==> src/rtl/riscv_mem_pkg.sv <==
// Shared memory-side definitions for the load extender and the store unit:
// funct3 encodings, store FSM states and base byte strobes.
package riscv_mem_pkg;

  localparam logic [2:0] F3_SB  = 3'b000;
  localparam logic [2:0] F3_SH  = 3'b001;
  localparam logic [2:0] F3_SW  = 3'b010;
  localparam logic [2:0] F3_LB  = 3'b000;
  localparam logic [2:0] F3_LH  = 3'b001;
  localparam logic [2:0] F3_LW  = 3'b010;
  localparam logic [2:0] F3_LBU = 3'b100;
  localparam logic [2:0] F3_LHU = 3'b101;

  localparam logic [3:0] STRB_B = 4'b0001;
  localparam logic [3:0] STRB_H = 4'b0011;
  localparam logic [3:0] STRB_W = 4'b1111;

  typedef enum logic [1:0] {
    IDLE  = 2'd0,
    BEAT0 = 2'd1,
    BEAT1 = 2'd2
  } store_state_t;

endpackage

==> src/rtl/store_unit_if.sv <==
// Data-memory write port: one beat transfers when mem_valid && mem_ready.
interface store_unit_if;
  logic        mem_valid;
  logic        mem_ready;
  logic [31:0] mem_addr;
  logic [31:0] mem_wdata;
  logic [3:0]  mem_wstrb;

  modport master (output mem_valid, mem_addr, mem_wdata, mem_wstrb, input mem_ready);
  modport slave  (input mem_valid, mem_addr, mem_wdata, mem_wstrb, output mem_ready);
endinterface

==> src/rtl/store_align.sv <==
// Combinational lane alignment: spreads a SB/SH/SW over an 8-byte window
// starting at the word containing the store address.
module store_align
  import riscv_mem_pkg::*;
(
  input  logic [2:0]  funct3,
  input  logic [1:0]  off,
  input  logic [31:0] data,
  output logic [7:0]  mask8,
  output logic [63:0] data64,
  output logic        needs_beat1,
  output logic        illegal
);

  logic [3:0]  base;
  logic [31:0] lanes;

  always_comb begin
    base    = '0;
    lanes   = '0;
    illegal = 1'b0;
    case (funct3)
      F3_SB: begin base = STRB_B; lanes = {24'b0, data[7:0]};  end
      F3_SH: begin base = STRB_H; lanes = {16'b0, data[15:0]}; end
      F3_SW: begin base = STRB_W; lanes = data;                end
      default: illegal = 1'b1;
    endcase
    // Unused bytes are cleared before shifting so disabled lanes stay zero.
    mask8       = {4'b0000, base} << off;
    data64      = {32'b0, lanes} << {off, 3'b000};
    needs_beat1 = |mask8[7:4];
  end

endmodule

==> src/rtl/store_unit.sv <==
// Store unit: accepts one SB/SH/SW and emits one or two word-aligned
// memory write beats, then pulses done (or err if the store is rejected).
module store_unit
  import riscv_mem_pkg::*;
#(
  parameter bit ALLOW_MISALIGNED = 1'b1
) (
  input  logic               clk,
  input  logic               rst,
  input  logic               req_valid,
  output logic               req_ready,
  input  logic [2:0]         funct3,
  input  logic [31:0]        addr,
  input  logic [31:0]        data,
  store_unit_if.master       mem,
  output logic               done,
  output logic               err
);

  store_state_t state, state_n;

  logic [31:0] addr_q, addr_n;
  logic [31:0] wdata_q, wdata_n;
  logic [3:0]  wstrb_q, wstrb_n;
  logic [31:0] hi_wdata_q, hi_wdata_n;
  logic [3:0]  hi_wstrb_q, hi_wstrb_n;
  logic        done_q, done_n;
  logic        err_q, err_n;

  logic [7:0]  mask8;
  logic [63:0] data64;
  logic        needs_beat1;
  logic        illegal;
  logic        reject;

  store_align u_align (
    .funct3      (funct3),
    .off         (addr[1:0]),
    .data        (data),
    .mask8       (mask8),
    .data64      (data64),
    .needs_beat1 (needs_beat1),
    .illegal     (illegal)
  );

  assign reject    = illegal || (needs_beat1 && !ALLOW_MISALIGNED);
  assign req_ready = (state == IDLE) && !rst;

  always_comb begin
    state_n    = state;
    addr_n     = addr_q;
    wdata_n    = wdata_q;
    wstrb_n    = wstrb_q;
    hi_wdata_n = hi_wdata_q;
    hi_wstrb_n = hi_wstrb_q;
    done_n     = 1'b0;
    err_n      = 1'b0;
    case (state)
      IDLE: begin
        if (req_valid) begin
          if (reject) begin
            err_n = 1'b1;
          end else begin
            state_n    = BEAT0;
            addr_n     = {addr[31:2], 2'b00};
            wstrb_n    = mask8[3:0];
            wdata_n    = data64[31:0];
            hi_wstrb_n = mask8[7:4];
            hi_wdata_n = data64[63:32];
          end
        end
      end
      BEAT0: begin
        if (mem.mem_ready) begin
          // A non-empty upper strobe is what marks a word-crossing store.
          if (hi_wstrb_q != 4'b0000) begin
            state_n = BEAT1;
            addr_n  = addr_q + 32'd4;
            wstrb_n = hi_wstrb_q;
            wdata_n = hi_wdata_q;
          end else begin
            state_n = IDLE;
            done_n  = 1'b1;
          end
        end
      end
      BEAT1: begin
        if (mem.mem_ready) begin
          state_n = IDLE;
          done_n  = 1'b1;
        end
      end
      default: state_n = IDLE;
    endcase
  end

  always_ff @(posedge clk) begin
    if (rst) begin
      state      <= IDLE;
      addr_q     <= '0;
      wdata_q    <= '0;
      wstrb_q    <= '0;
      hi_wdata_q <= '0;
      hi_wstrb_q <= '0;
      done_q     <= 1'b0;
      err_q      <= 1'b0;
    end else begin
      state      <= state_n;
      addr_q     <= addr_n;
      wdata_q    <= wdata_n;
      wstrb_q    <= wstrb_n;
      hi_wdata_q <= hi_wdata_n;
      hi_wstrb_q <= hi_wstrb_n;
      done_q     <= done_n;
      err_q      <= err_n;
    end
  end

  assign mem.mem_valid = (state != IDLE);
  assign mem.mem_addr  = addr_q;
  assign mem.mem_wdata = wdata_q;
  assign mem.mem_wstrb = wstrb_q;
  assign done          = done_q;
  assign err           = err_q;

endmodule

==> src/flat_wrapper.sv <==
// flat-port wrapper written by rule: the top's interface ports become plain ports
module store_unit_flat import riscv_mem_pkg::*;
#(
  parameter bit ALLOW_MISALIGNED = 1'b1
)
  (clk, rst, req_valid, req_ready, funct3, addr, data, done, err, mem_mem_valid, mem_mem_addr, mem_mem_wdata, mem_mem_wstrb, mem_mem_ready);
  store_unit_if mem_i ();
  input  logic clk;
  input  logic rst;
  input  logic req_valid;
  output logic req_ready;
  input  logic [2:0] funct3;
  input  logic [31:0] addr;
  input  logic [31:0] data;
  output logic done;
  output logic err;
  output wire logic [$bits(mem_i.mem_valid)-1:0] mem_mem_valid;
  output wire logic [$bits(mem_i.mem_addr)-1:0] mem_mem_addr;
  output wire logic [$bits(mem_i.mem_wdata)-1:0] mem_mem_wdata;
  output wire logic [$bits(mem_i.mem_wstrb)-1:0] mem_mem_wstrb;
  input wire logic [$bits(mem_i.mem_ready)-1:0] mem_mem_ready;
  assign mem_mem_valid = mem_i.mem_valid;
  assign mem_mem_addr = mem_i.mem_addr;
  assign mem_mem_wdata = mem_i.mem_wdata;
  assign mem_mem_wstrb = mem_i.mem_wstrb;
  assign mem_i.mem_ready = mem_mem_ready;
  store_unit #(.ALLOW_MISALIGNED(ALLOW_MISALIGNED)) u_core (.clk(clk), .rst(rst), .req_valid(req_valid), .req_ready(req_ready), .funct3(funct3), .addr(addr), .data(data), .mem(mem_i), .done(done), .err(err));
endmodule
==> config.mk <==
export PLATFORM = ihp-sg13g2
export DESIGN_NAME = store_unit_flat
export DESIGN_NICKNAME = d
export VERILOG_FILES = /design/src/rtl/riscv_mem_pkg.sv /design/src/rtl/store_unit_if.sv /design/src/rtl/store_align.sv /design/src/rtl/store_unit.sv /design/src/flat_wrapper.sv
export SDC_FILE = /design/constraint.sdc
export NUM_CORES = 1
export LEC_CHECK = 0
export ABC_AREA = 0
export ABC_CLOCK_PERIOD_IN_PS = 1850
export BUFFER_PORTS_ARGS = -buffer_cell sg13g2_buf_1
export CAP_MARGIN = 10
export CORE_ASPECT_RATIO = 0.75
export CORE_MARGIN = 17
export CORE_UTILIZATION = 48
export DETAILED_ROUTE_END_ITERATION = 16
export GPL_TIMING_DRIVEN = 0
export PLACE_DENSITY = 0.72
export SLEW_MARGIN = 40
export SYNTH_ARGS = -nofsm -noshare
export SYNTH_HDL_FRONTEND = slang
export SYNTH_SLANG_ARGS = --single-unit
==> constraint.sdc <==
create_clock -name clk -period 1.85 [get_ports clk]
set_input_delay 0 -clock clk [delete_from_list [all_inputs] [get_ports clk]]
set_output_delay 0 -clock clk [all_outputs]
set_load 0.02 [all_outputs]
==> ihp-sg13g2_excerpts/config.mk <==
# Excerpt of ihp-sg13g2/config.mk
# The design's config.mk overrides what is set with ?=.
export DONT_USE_CELLS += \
sg13g2_lgcp_1 \
sg13g2_sighold \
sg13g2_slgcp_1 \
sg13g2_dfrbp_2
export IO_PLACER_V ?= Metal2
export IO_PLACER_H ?= Metal3
export MIN_ROUTING_LAYER    ?= Metal2
export MAX_ROUTING_LAYER    ?= Metal5
==> ihp-sg13g2_excerpts/tech.lef <==
# Excerpt of ihp-sg13g2/lef/sg13g2_tech.lef
LAYER Metal2
  TYPE ROUTING ;
  DIRECTION VERTICAL ;
  PITCH 0.48 ;
  WIDTH 0.20 ;
END Metal2
LAYER Metal3
  TYPE ROUTING ;
  DIRECTION HORIZONTAL ;
  PITCH 0.42 ;
  WIDTH 0.20 ;
END Metal3
LAYER Metal4
  TYPE ROUTING ;
  DIRECTION VERTICAL ;
  PITCH 0.48 ;
  WIDTH 0.20 ;
END Metal4
LAYER Metal5
  TYPE ROUTING ;
  DIRECTION HORIZONTAL ;
  PITCH 0.42 ;
  WIDTH 0.20 ;
END Metal5
# Excerpt of ihp-sg13g2/lef/sg13g2_stdcell.lef
SITE CoreSite
  CLASS CORE ;
  SIZE 0.48 BY 3.78 ;
END CoreSite
==> ihp-sg13g2_excerpts/setRC.tcl <==
# Excerpt of ihp-sg13g2/setRC.tcl
# Resistance in kohm and capacitance in pF, per um of wire. Final timing uses extracted values instead.
set_layer_rc -layer Metal2 -resistance 2.53519E-03 -capacitance 1.69121E-04
set_layer_rc -layer Metal3 -resistance 1.54329E-03 -capacitance 1.82832E-04
set_layer_rc -layer Metal4 -resistance 6.31424E-04 -capacitance 1.66454E-04
set_layer_rc -layer Metal5 -resistance 6.84051E-04 -capacitance 8.57431E-05
set_wire_rc -signal -resistance 2.07259E-03 -capacitance 1.73072E-04
set_wire_rc -clock -resistance 2.48603E-03 -capacitance 1.44812E-04
==> ihp-sg13g2_excerpts/cells.lib <==
/* Excerpt of the cell library that the flow read, with its values unchanged. It holds, for a
   selection of cell families, the type with the most total area after synthesis of run 1. It also
   covers part of the worst setup path after layout of run 1. Delay tables are given for some arcs
   of that path, cut to the rows and columns near its slews and loads. Of an arc's conditions, only
   those that set its delay on the path are kept. Everything else is left out. */
/* ihp-sg13g2/lib/sg13g2_stdcell_typ_1p20V_25C.lib */
library (sg13g2_stdcell_typ_1p20V_25C) {
  delay_model : table_lookup;
  capacitive_load_unit (1,pf);
  leakage_power_unit : "1pW";
  time_unit : "1ns";
  voltage_unit : "1V";
  nom_temperature : 25;
  nom_voltage : 1.2;
  operating_conditions (sg13g2_stdcell_typ_1p20V_25C) {
    process : 1;
    temperature : 25;
    voltage : 1.2;
  }
  lu_table_template (TIMING_DELAY_7x7ds1) {
    variable_1 : input_net_transition;
    variable_2 : total_output_net_capacitance;
  }
  cell (sg13g2_a21oi_1) {
    area : 9.072;
    cell_leakage_power : 114.477;
    pin (Y) {
      direction : "output";
      function : "!((A1*A2)+B1)";
    }
    pin (A1) {
      direction : "input";
      capacitance : 0.00301392;
    }
    pin (A2) {
      direction : "input";
      capacitance : 0.00304949;
    }
    pin (B1) {
      direction : "input";
      capacitance : 0.00287829;
    }
  }
  cell (sg13g2_a221oi_1) {
    area : 14.5152;
    pin (Y) {
      direction : "output";
      function : "!((A1*A2)+(B1*B2)+C1)";
      timing () {
        related_pin : "C1";
        timing_sense : negative_unate;
        timing_type : combinational;
        when : "(A1 * !A2 * !B1 * !B2)";
        cell_fall (TIMING_DELAY_7x7ds1) {
          index_1 ("0.0966, 0.174, 0.3294");
          index_2 ("0.001, 0.0234");
          values ( \
            "0.0502378, 0.123184", \
            "0.0638506, 0.158274", \
            "0.0816278, 0.211206" \
          );
        }
      }
    }
    pin (A1) {
      direction : "input";
      capacitance : 0.00296655;
    }
    pin (A2) {
      direction : "input";
      capacitance : 0.00300247;
    }
    pin (B1) {
      direction : "input";
      capacitance : 0.00292453;
    }
    pin (B2) {
      direction : "input";
      capacitance : 0.00302059;
    }
    pin (C1) {
      direction : "input";
      capacitance : 0.0028559;
    }
  }
  cell (sg13g2_buf_1) {
    area : 7.2576;
    pin (X) {
      direction : "output";
      function : "A";
      timing () {
        related_pin : "A";
        timing_sense : positive_unate;
        timing_type : combinational;
        cell_rise (TIMING_DELAY_7x7ds1) {
          index_1 ("0.0186, 0.0966, 0.174, 0.3294");
          index_2 ("0.0234, 0.039, 0.0648");
          values ( \
            "0.115315, 0.158891, 0.230819", \
            "0.149228, 0.192875, 0.26469", \
            "0.170779, 0.214343, 0.286279", \
            "0.202704, 0.246186, 0.317797" \
          );
        }
      }
    }
    pin (A) {
      direction : "input";
      capacitance : 0.00226339;
    }
  }
  cell (sg13g2_buf_2) {
    area : 9.072;
    pin (X) {
      direction : "output";
      function : "A";
      timing () {
        related_pin : "A";
        timing_sense : positive_unate;
        timing_type : combinational;
        cell_rise (TIMING_DELAY_7x7ds1) {
          index_1 ("0.0186, 0.0966, 0.174, 0.3294");
          index_2 ("0.001, 0.0468, 0.078");
          values ( \
            "0.0560683, 0.126202, 0.169967", \
            "0.0935084, 0.164723, 0.20844", \
            "0.117733, 0.190429, 0.234213", \
            "0.152792, 0.229717, 0.272788" \
          );
        }
      }
    }
    pin (A) {
      direction : "input";
      capacitance : 0.00261926;
    }
  }
  cell (sg13g2_buf_4) {
    area : 14.5152;
    pin (X) {
      direction : "output";
      function : "A";
      timing () {
        related_pin : "A";
        timing_sense : positive_unate;
        timing_type : combinational;
        cell_rise (TIMING_DELAY_7x7ds1) {
          index_1 ("0.0186, 0.0966");
          index_2 ("0.001, 0.0936, 0.156");
          values ( \
            "0.0708627, 0.146472, 0.190494", \
            "0.112562, 0.189354, 0.233147" \
          );
        }
      }
    }
    pin (A) {
      direction : "input";
      capacitance : 0.00370215;
    }
  }
  cell (sg13g2_dfrbpq_1) {
    area : 48.9888;
    cell_leakage_power : 510.516;
    pin (Q) {
      direction : "output";
      function : "IQ";
      timing () {
        related_pin : "CLK";
        timing_sense : non_unate;
        timing_type : rising_edge;
        cell_rise (TIMING_DELAY_7x7ds1) {
          index_1 ("0.0186, 0.0966, 0.174");
          index_2 ("0.001, 0.0234");
          values ( \
            "0.156312, 0.221556", \
            "0.193883, 0.259702", \
            "0.219552, 0.28525" \
          );
        }
      }
    }
    pin (CLK) {
      direction : "input";
      capacitance : 0.00276968;
    }
    pin (D) {
      direction : "input";
      capacitance : 0.00141962;
    }
    pin (RESET_B) {
      direction : "input";
      capacitance : 0.00508666;
    }
    ff (IQ,IQN) {
      clear : "RESET_B'";
      clocked_on : "CLK";
      next_state : "D";
    }
  }
  cell (sg13g2_nand2b_1) {
    area : 9.072;
    pin (Y) {
      direction : "output";
      function : "!(!A_N*B)";
      timing () {
        related_pin : "A_N";
        timing_sense : positive_unate;
        timing_type : combinational;
        cell_rise (TIMING_DELAY_7x7ds1) {
          index_1 ("0.0186, 0.0966, 0.174");
          index_2 ("0.001, 0.0234, 0.039");
          values ( \
            "0.0520899, 0.117563, 0.161084", \
            "0.0854411, 0.151485, 0.195193", \
            "0.106475, 0.173123, 0.216762" \
          );
        }
      }
    }
    pin (A_N) {
      direction : "input";
      capacitance : 0.00224218;
    }
    pin (B) {
      direction : "input";
      capacitance : 0.00302537;
    }
  }
  cell (sg13g2_nor2_1) {
    area : 7.2576;
    pin (Y) {
      direction : "output";
      function : "!(A+B)";
      timing () {
        related_pin : "A";
        timing_sense : negative_unate;
        timing_type : combinational;
        cell_rise (TIMING_DELAY_7x7ds1) {
          index_1 ("0.0966, 0.174");
          index_2 ("0.001, 0.0234");
          values ( \
            "0.0656106, 0.20404", \
            "0.078468, 0.231196" \
          );
        }
      }
    }
    pin (A) {
      direction : "input";
      capacitance : 0.00304068;
    }
    pin (B) {
      direction : "input";
      capacitance : 0.00291906;
    }
  }
  cell (sg13g2_o21ai_1) {
    area : 9.072;
    cell_leakage_power : 126.64;
    pin (Y) {
      direction : "output";
      function : "!((A1+A2)*B1)";
    }
    pin (A1) {
      direction : "input";
      capacitance : 0.00337155;
    }
    pin (A2) {
      direction : "input";
      capacitance : 0.0033406;
    }
    pin (B1) {
      direction : "input";
      capacitance : 0.00320963;
    }
  }
}
== Cells and area after synthesis of run 1, for the excerpt's cell types ==
{| class="wikitable"
|+ Instances and area
! library cell !! count !! total area (um^2)
|-
| dfrbpq_1 || 97 || 4751.9
|-
| o21ai_1 || 87 || 789.3
|-
| a21oi_1 || 81 || 734.8
|-
| a221oi_1 || 27 || 391.9
|-
| nor2_1 || 54 || 391.9
|-
| buf_1 || 48 || 348.4
|-
| nand2b_1 || 28 || 254.0
|-
| buf_2 || 14 || 127.0
|-
| buf_4 || 2 || 29.0
|-
| other types (20) || 235 || 2373.7
|-
| total || 673 || 10191.9
|}

== Worst setup path after layout of run 1, arc by arc ==
Extracted parasitics: loads include the wires, and delays are computed at the effective capacitance, not at the whole load.

* Kind: register to register
* Launch clock arrival: 0.2969 ns

{| class="wikitable"
|+ Arcs
! library cell !! arc !! transitions !! wire delay to the input (ns) !! slew at the input (ns) !! load capacitance (pF) !! cell delay (ns)
|-
| dfrbpq_1 || CLK->Q || rise->rise || 0.0000 || 0.0311 || 0.0166 || 0.2078
|-
| nand2b_1 || A_N->Y || rise->rise || 0.0002 || 0.0756 || 0.0028 || 0.0816
|-
| buf_1 || A->X || rise->rise || 0.0000 || 0.0358 || 0.0267 || 0.1319
|-
| buf_1 || A->X || rise->rise || 0.0003 || 0.1148 || 0.0446 || 0.2132
|-
| nor3_2 || A->Y || rise->fall || 0.0001 || 0.1866 || 0.0196 || 0.1139
|-
| nor2_2 || A->Y || fall->rise || 0.0003 || 0.0748 || 0.0186 || 0.1128
|-
| buf_2 || A->X || rise->rise || 0.0002 || 0.0991 || 0.0308 || 0.1402
|-
| buf_4 || A->X || rise->rise || 0.0007 || 0.0734 || 0.0665 || 0.1532
|-
| buf_2 || A->X || rise->rise || 0.0022 || 0.0815 || 0.0136 || 0.1058
|-
| buf_1 || A->X || rise->rise || 0.0001 || 0.0403 || 0.0435 || 0.1803
|-
| a221oi_1 || C1->Y || rise->fall || 0.0004 || 0.1824 || 0.0092 || 0.1003
|-
| nor2_1 || A->Y || fall->rise || 0.0001 || 0.1608 || 0.0050 || 0.1028
|}

* Arrival time: 1.9454 ns
* Required time: 2.0170 ns
* Path slack: 0.0716 ns

==> results list, run 1 <==
* Routability Congestion: 0.5117
- Cell types occupying the most area after synthesis: dfrbpq_1, o21ai_1, a21oi_1, a22oi_1, a221oi_1
- For this floorplan the total number of well-tap instances is 0.
- The run finished, with violations left.
- The count of buffers added on input and output ports is 134.
- The final reports fail on fanout limit.
* Metal2 layer wirelength in the final routing: 14.54 mm
- Overall global routing resource usage: 12.95%
- Setup repair after global routing left no endpoint under its margin.
- Measured on the finished design, the core utilization comes to 68.43%.
- Clock tree synthesis found a total of 97 sinks.
- Number of max-fanout violations in the final report: 1
- Post-detailed-route wirelength per cell: 30.19 um
* Area grow syn2layout: 36.03%
- Setup TNS Final: 0 ns
- Setup crit end kind: register
- By count the netlist is led by dfrbpq_1, o21ai_1, a21oi_1.
- Of the cells placed in the final design, the portion with a size suffix greater than 1 is 4.440%.
* Antenna violations before repair: 0
- Antenna fix cells: 0
- In the final design database the tool counted 1094 nets.
- The final number of hold-violating endpoints is 0.
* Total iterations of the first detailed-routing run: 5
* Final hold slack: 0.01155 ns
- TritonCTS clock tree: done
* Least-Margin Pin Slew: 0.8282 ns
- Counting flops and latches in the post-synthesis netlist gives 97.
- Reg2reg path depth: 11
* Buffer levels on the longest clock path: 2
* Final instance area: 13870 um2
- Detailed placement ended at an HPWL of 24.83 mm.
- In this run the mean area of a mapped cell was 15.15 um2.
- Maximum achievable frequency: 562.3 MHz
- Across the VDD grid, the largest voltage drop is 0.01033 V.
- H-tree depth: 4
- The mapped netlist covers 10190 um2.
* Leakage power summed over all cells: 477.6 nW
* Data arrival at the endpoint of the critical path: 1.95 ns
- Largest net degree at the start of global routing: 17
* Pwr Density: 405.1 nW/um2
- Once placement finished, the instance area stood at 12250 um2.
* Chip Width: 202.3 um
* Cell count after synthesis: 673
* Share of the synthesized area in the top cell type: 46.62%
* Count of warnings emitted by yosys: 1
* Largest clock skew in the final design: 0.008406 ns
- CP Class: reg -> reg
- Max capacitance violation total: 0
* Cell type with the highest occurrence count on the critical path: buf_1
- Measured against its own limit, the worst slew margin works out to 66.97%.
- At the worst endpoint, the required time is 2.02 ns.
* CP max stage delay: 0.21 ns
* Fraction of the yosys area taken by sequential cells: 46.62%
* Number of global-route vias before repair: 6522
* Starting utilization of the core area: 50.30%
* Iter 0 DRT Violations: 536
- Count leader, synth: dfrbpq_1
- Cell chosen for the clock root: buf_8
- Die Footprint: 32400 um2
- Setup slack on the critical path of the routed design comes to 0.07159 ns.
- After layout, the worst path uses 96.13% of the clock period.
- In the routed design, unresolved DRC markers number 0.
- At the placement stage, the worst setup path has a slack of -0.2823 ns.
- The largest individual stage delay along the critical path comes from the cell dfrbpq_1.
- CP startpoint kind: register
- Total clock buffers created by CTS: 17
- The final count of pins violating max slew was 0.
- Floorplan die height: 160.2 um
* Top-Level Pins: 143
- Setup violations remaining at the end of the flow were counted as 0.
- In the routed layout, each cell is associated on average with a via count of 6.275.
- In this run the worst path has a maximum fanout of 8.
- Clk Latency, worst-skew pair: 0.30 ns
* Area of the core: 20260 um2
- Most common flop cell mapped by yosys: dfrbpq_1
* Unique masters post-synth: 29
* Wire length of the first global-routing pass: 47.60 mm
* Shortest clock period the worst path allows after layout: 1.778 ns
* Remaining Overflow, GRT: 0
- Total wire length: 31.28 mm
* WHS Path Cells: 4
* Total via count in the routed design: 6501
* Antenna-violating nets left: 0
* Clock-pin slew reported for the worst setup and hold paths after clock tree synthesis: 0.03 ns
* Routed wire length on Metal4: 1.992 mm
- Cell-by-cell trace of the critical path: nand2b_1 > buf_1 > buf_1 > nor3_2 > nor2_2 > buf_2 > buf_4 > buf_2 > buf_1 > a221oi_1 > nor2_1
- Detailed routing placed a total of 14.65 mm of wire on Metal3.
- Of all cell types, the one taking the most synthesized area is dfrbpq_1.
- Placement row count: 32
- Worst min-delay path class: in -> reg
==> path summary, 6_finish.rpt <==
| kind | end | slack [ns] | start |
|---|---|---|---|
| hold reg to reg | u_core.mem.mem_wdata[4] | 0.31 | u_core.mem.mem_wdata[4] |
| setup reg to reg | u_core.mem.mem_wstrb[1] | 0.07 | u_core.state[1] |
| hold / removal | u_core.mem.mem_addr[16] | 0.01 | addr[16] |
| setup / recovery | u_core.mem.mem_wstrb[1] | 0.07 | u_core.state[1] |
==> through the flow <==
stage          total power, mW  std cells
4_1_cts                  5.618       1032
6_report                 5.616       1036
2_1_floorplan            3.335        770
3_5_place_dp             3.571        956
5_1_grt                  5.779       1036
3_3_place_gp             3.529        904
==> cell type report <==
type                            instances  area, um2
Clock buffer                           17      749.3
Timing Repair Buffer                  234       2112
Inverter                               17      92.53
Multi-Input combinational cell        493       4855
Buffer                                 64      504.4
Fill cell                            1005       6398
Clock inverter                         15      81.65
Sequential cell                        97       4752
Tie cell                               99      718.5
==> registers in the layout (all words and copies together) (netlist names) <==
register,cells
u_core.done,1
u_core.err,1
u_core.hi_wdata_q,24
u_core.hi_wstrb_q,3
u_core.mem.mem_addr,30
u_core.mem.mem_wdata,32
u_core.mem.mem_wstrb,4
u_core.state,2
==> routing by layer <==
metal	global-route usage [%]	up-vias	share of wire, %
Metal1	-	3140	-
Metal2	30.43	3011	46
Metal3	21.44	342	47
Metal4	1.090	8	6.4
Metal5	0	-	0.31
==> cell usage in the layout (no fill, tap or decap), types with 37 or more instances in the layout <==
cell type / n
buf_1: 233
o21ai_1: 87
dlygate4sd3_1: 44
a22oi_1: 37
nor3_1: 37
a21oi_1: 81
nor2_1: 53
tiehi: 97
dfrbpq_1: 97
nand2_1: 43
==> kinds of logic (layout without fill, tap and decap cells) <==
logic type             count (synthesis)  after routing  synth area share [%]
AND/OR/NAND/NOR                      241            241                 21.18
AO/OA/AOI/OAI                        234            234                 22.99
flip-flops                            97             97                 46.62
buffers and inverters                 81            347                 5.857
multiplexers                          18             18                 3.204
other                                  2             99                0.1424
==> where the power goes <==
part | switching, mW | internal, mW
sequential | 0.0501 | 2.96
clock | 0.671 | 1.32
combinational | 0.386 | 0.227
total | 1.11 | 4.51
==> what timing repair did <==
| action | 4_1_cts | 5_1_grt |
|---|---|---|
| setup buffers | 0 | 4 |
| gates resized for setup | 2 | 7 |
| endpoints found under the hold margin | 49 | 0 |
| hold buffers | 44 | 0 |
| pin swaps | 0 | 2 |
| endpoints found under the setup margin | 10 | 22 |
==> critical path, delay by kind of cell, from the launching register on <==
family	cells	cell delay (ns)
buffers and inverters	6	0.92
AND/OR/NAND/NOR	4	0.40
flip-flops	1	0.21
AO/OA/AOI/OAI	1	0.10
(Power assumes the default switching activity.)
==> run 2: changes to the inputs <==
PLACE_DENSITY = 0.85   (was 0.72)
==> run 2 against run 1 <==
Compared with the run above:
- the run still ends with fanout limit unresolved
- worst hold slack gained 0.0088 ns
- wire length is 0.43% lower
- cell count grew 0.29%
- combinational power hardly changed
- count of clock-buffer cells in the layout unchanged
- largest cell class unchanged
- largest power group unchanged
- critical path depth rose by 3
- die area unchanged
==> results list, run 2 (synthesized netlist as in run 1, its figures left out) <==
* Floorplan die height: 160.2 um (unchanged)
- The run finished, with violations left.
- Remaining Overflow, GRT: 0 (unchanged)
* Final instance area: 13910 um2 (+0.30%)
- Switching share of total power: 19.81% (+0.095 points)
- Total iterations of the first detailed-routing run: 5 (unchanged)
* Number of global-route vias before repair: 6479 (-0.66%)
- The die footprint was 32400 um2 (unchanged).
- The power density of the placed cells came to 404.7 nW/um2 (-0.10%).
- Internal power: 4.512 mW (about the same)
- Crit path max fanout: 8 (unchanged)
* Antenna fix cells: 0 (unchanged)
- Critical R2R Launch: u_core.mem.mem_addr[4]
- The slew at the pin closest to its max-slew limit came to 0.7539 ns (-0.07430 ns).
- The later-pin clock latency in the skew report was 0.30 ns (about the same).
- Placed insts: 956 (unchanged)
- Total via count in the routed design: 6621 (+1.8%)
* Cell-by-cell trace of the critical path: dlygate4sd3_1 > buf_2 > buf_1 > a21o_1 > buf_2 > nor3_1 > buf_2 > nor2_2 > buf_2 > buf_2 > buf_2 > buf_2 > a221oi_1 > nor2_1
- Quantity of I/O buffers inserted on ports: 134 (unchanged)
- Post-place setup slack: -0.1858 ns (+0.09643 ns)
- The number of setup violations in the final report was 0 (unchanged).
* Unrepaired setup endpoints after global routing: yes
* Number of max-fanout violations in the final report: 1 (unchanged)
- The setup path with the least slack is of type in -> reg.
* Ratio of final minimum period to clock period: 96.13% (about the same)
* Maximum achievable frequency: 562.3 MHz (about the same)
* Final nets: 1097 (+0.27%)
- The clock period minus final worst setup slack came to 1.778 ns (-0.00003620 ns).
- Iter 0 DRT Violations: 637 (+19%)
- Largest net degree at the start of global routing: 17 (unchanged)
- The final reports fail on fanout limit.
- Data arrival at the endpoint of the critical path: 1.95 ns (about the same)
- H-tree depth: 4 (unchanged)
- Buffer levels on the longest clock path: 2 (unchanged)
* Top-Level Pins: 143 (unchanged)
- Routability Congestion: 0.5734 (+12%)
- Worst min-delay path class: in -> reg
- The clock input transition at the sequential cells of the worst setup and hold paths was 0.03 ns (about the same).
- WHS Path Cells: 3 (-1)
- The worst setup slack for register-to-register paths is 0.14 ns (+0.07 ns).
* Antenna-violating nets left: 0 (unchanged)
* Fill cell count: 1003 (-0.20%)
- Starting utilization of the core area: 50.30% (unchanged)
- The final count of pins violating max slew is 0 (unchanged).
- The max-cap check violation count came to 0 (unchanged).
- The combined global-route utilization of all metal layers is 12.91% (-0.045 points).
- The final standard cell utilization of the core was 68.63% (+0.21 points).
* Cell type with the highest occurrence count on the critical path: buf_2
* Sequential cell fraction of total power: 53.5% (about the same)
- Number of hold violations in the final report: 0 (unchanged)
- CP max stage delay: 0.38 ns (+0.17 ns)
- The slowest stage of the critical path is the dlygate4sd3_1 cell.
- The routed length per instance is 29.97 um (-0.72%).
- The post-route setup TNS came to 0 ns (unchanged).
* Clock share of power: 35.5% (about the same)
- In this run the most critical hold path is launched from data[1].
* Hpwl dp: 24.02 mm (-3.3%)
- Combinational fraction of design power: 10.9% (about the same)
- Taps Inserted: 0 (unchanged)
- Largest clock skew in the final design: 0.006489 ns (-0.001917 ns)
* Chip Width: 202.3 um (unchanged)
- The tree is rooted in a buf_8.
- Area grow syn2layout: 36.44%
- DRC violations left: 0 (unchanged)
- The worst reg2reg path depth was 8 (-3).
* Maximum ir drop on the vdd rail: 0.008323 V (-19%)
- The ratio of cells with drive above 1 in the final layout came to 4.427% (-0.013 points).
- The static power due to leakage is 480.2 nW (+0.53%).
- The worst path required time is 2.03 ns (about the same).
* Area of the core: 20260 um2 (unchanged)
* CP startpoint kind: input pin
- Wire length of the first global-routing pass: 47.25 mm (-0.74%)
- The worst setup path is captured at a register.
- The final non-filler cell total is 1039 (+0.29%).
* Most common cell after layout, fill and taps aside: buf_1
- Max reg flops: 32 (unchanged)
* Average vias per placed instance: 6.372 (+1.6%)
* Post-placement cell area: 12250 um2 (unchanged)
* Worst Hold Endpoint: u_core.mem.mem_wdata[1]
- Final WS setup: 0.07163 ns (+0.00003620 ns)
* Most frequent cells in the layout: buf_1, dfrbpq_1, tiehi, o21ai_1, a21oi_1
* TritonCTS clock tree: done
* Antenna violations before repair: 0 (unchanged)
- The reported net switching power is 1.115 mW (+0.68%).
* Worst rel slew slack: 69.93% (+3.0 points)
* Placement row count: 32 (unchanged)
- Critical register-to-register path endpoint: u_core.mem.mem_addr[24]
* Clock sink count: 97 (unchanged)
* Total clock buffers created by CTS: 17 (unchanged)
- The total wire length is 31.14 mm (-0.43%).
## run 2: cell types whose count changed in the layout (fill, tap and decap cells not counted), sizes merged
cell / before / now
buf: 271 / 270
dlygate4sd3: 44 / 48
## run 2: worst max path at each step
stage / cells after the start / endpoint / start / slack, ns
6_report: 14 / u_core.mem.mem_wstrb[1] / funct3[1] / 0.07
5_1_grt: 14 / u_core.mem.mem_wstrb[1] / funct3[1] / -0.02
4_1_cts: 14 / u_core.mem.mem_wstrb[1] / funct3[1] / 0.03
3_5_place_dp: 11 / u_core.mem.mem_wstrb[1] / u_core.state[0] / -0.19
3_3_place_gp: 8 / u_core.mem.mem_wstrb[1] / u_core.state[0] / 0.20
2_1_floorplan: 7 / u_core.mem.mem_addr[24] / u_core.mem.mem_addr[3] / 0.38
## run 2: repair_timing
action                                 4_1_cts  5_1_grt
endpoints found under the hold margin       50        0
resized for setup                            3        6
hold buffers                                48        0
pin swaps                                    1        1
setup endpoints to repair                    9       22
setup buffers                                1        2
## run 2: worst max-delay path: cells and delay by family
family,cells,cell delay [ns]
AOI/OAI and AO/OA,2,0.28
buffers and inverters,9,1.43
and+or+nand+nor,3,0.25
## run 2: through the flow
| step | power, mW | hold WS, ns |
|---|---|---|
| 4_1_cts | 5.622 | 0.00007164 |
| 6_report | 5.628 | 0.02032 |
| 3_5_place_dp | 3.564 | 0.2147 |
| 2_1_floorplan | 3.335 | 0.1143 |
| 3_3_place_gp | 3.522 | 0.2032 |
| 5_1_grt | 5.782 | 0.02214 |
## run 2: metal layers
layer | track usage, % | vias up | share of wire, % | wire [um]
Metal1 | - | 3132 | - | -
Metal3 | 20.42 | 442 | 45 | 14010
Metal4 | 1.643 | 28 | 9.6 | 2996
Metal2 | 30.64 | 3019 | 44 | 13790
Metal5 | 0.2874 | - | 1.1 | 347
## run 2: cell type report
class / count / area (um2) / share of cell area (%)
repair buffers: 237 / 2168 / 15.59
clock buffers: 17 / 749.3 / 5.388
inverters: 17 / 92.53 / 0.6654
plain buffers: 64 / 504.4 / 3.627
clock inverters: 15 / 81.65 / 0.5871
multi-input cells: 493 / 4841 / 34.81
tie cells: 99 / 718.5 / 5.166
flip-flops and latches: 97 / 4752 / 34.17
## run 2: power groups by stage
stage	registers [mW]	clock network, mW	logic, mW
final	3.01	2.00	0.616
after global routing	3.02	2.09	0.672
after CTS	3.01	2.01	0.598
after detailed placement	3.04	0	0.528
after global placement	3.03	0	0.492
after floorplan	3.07	0	0.264
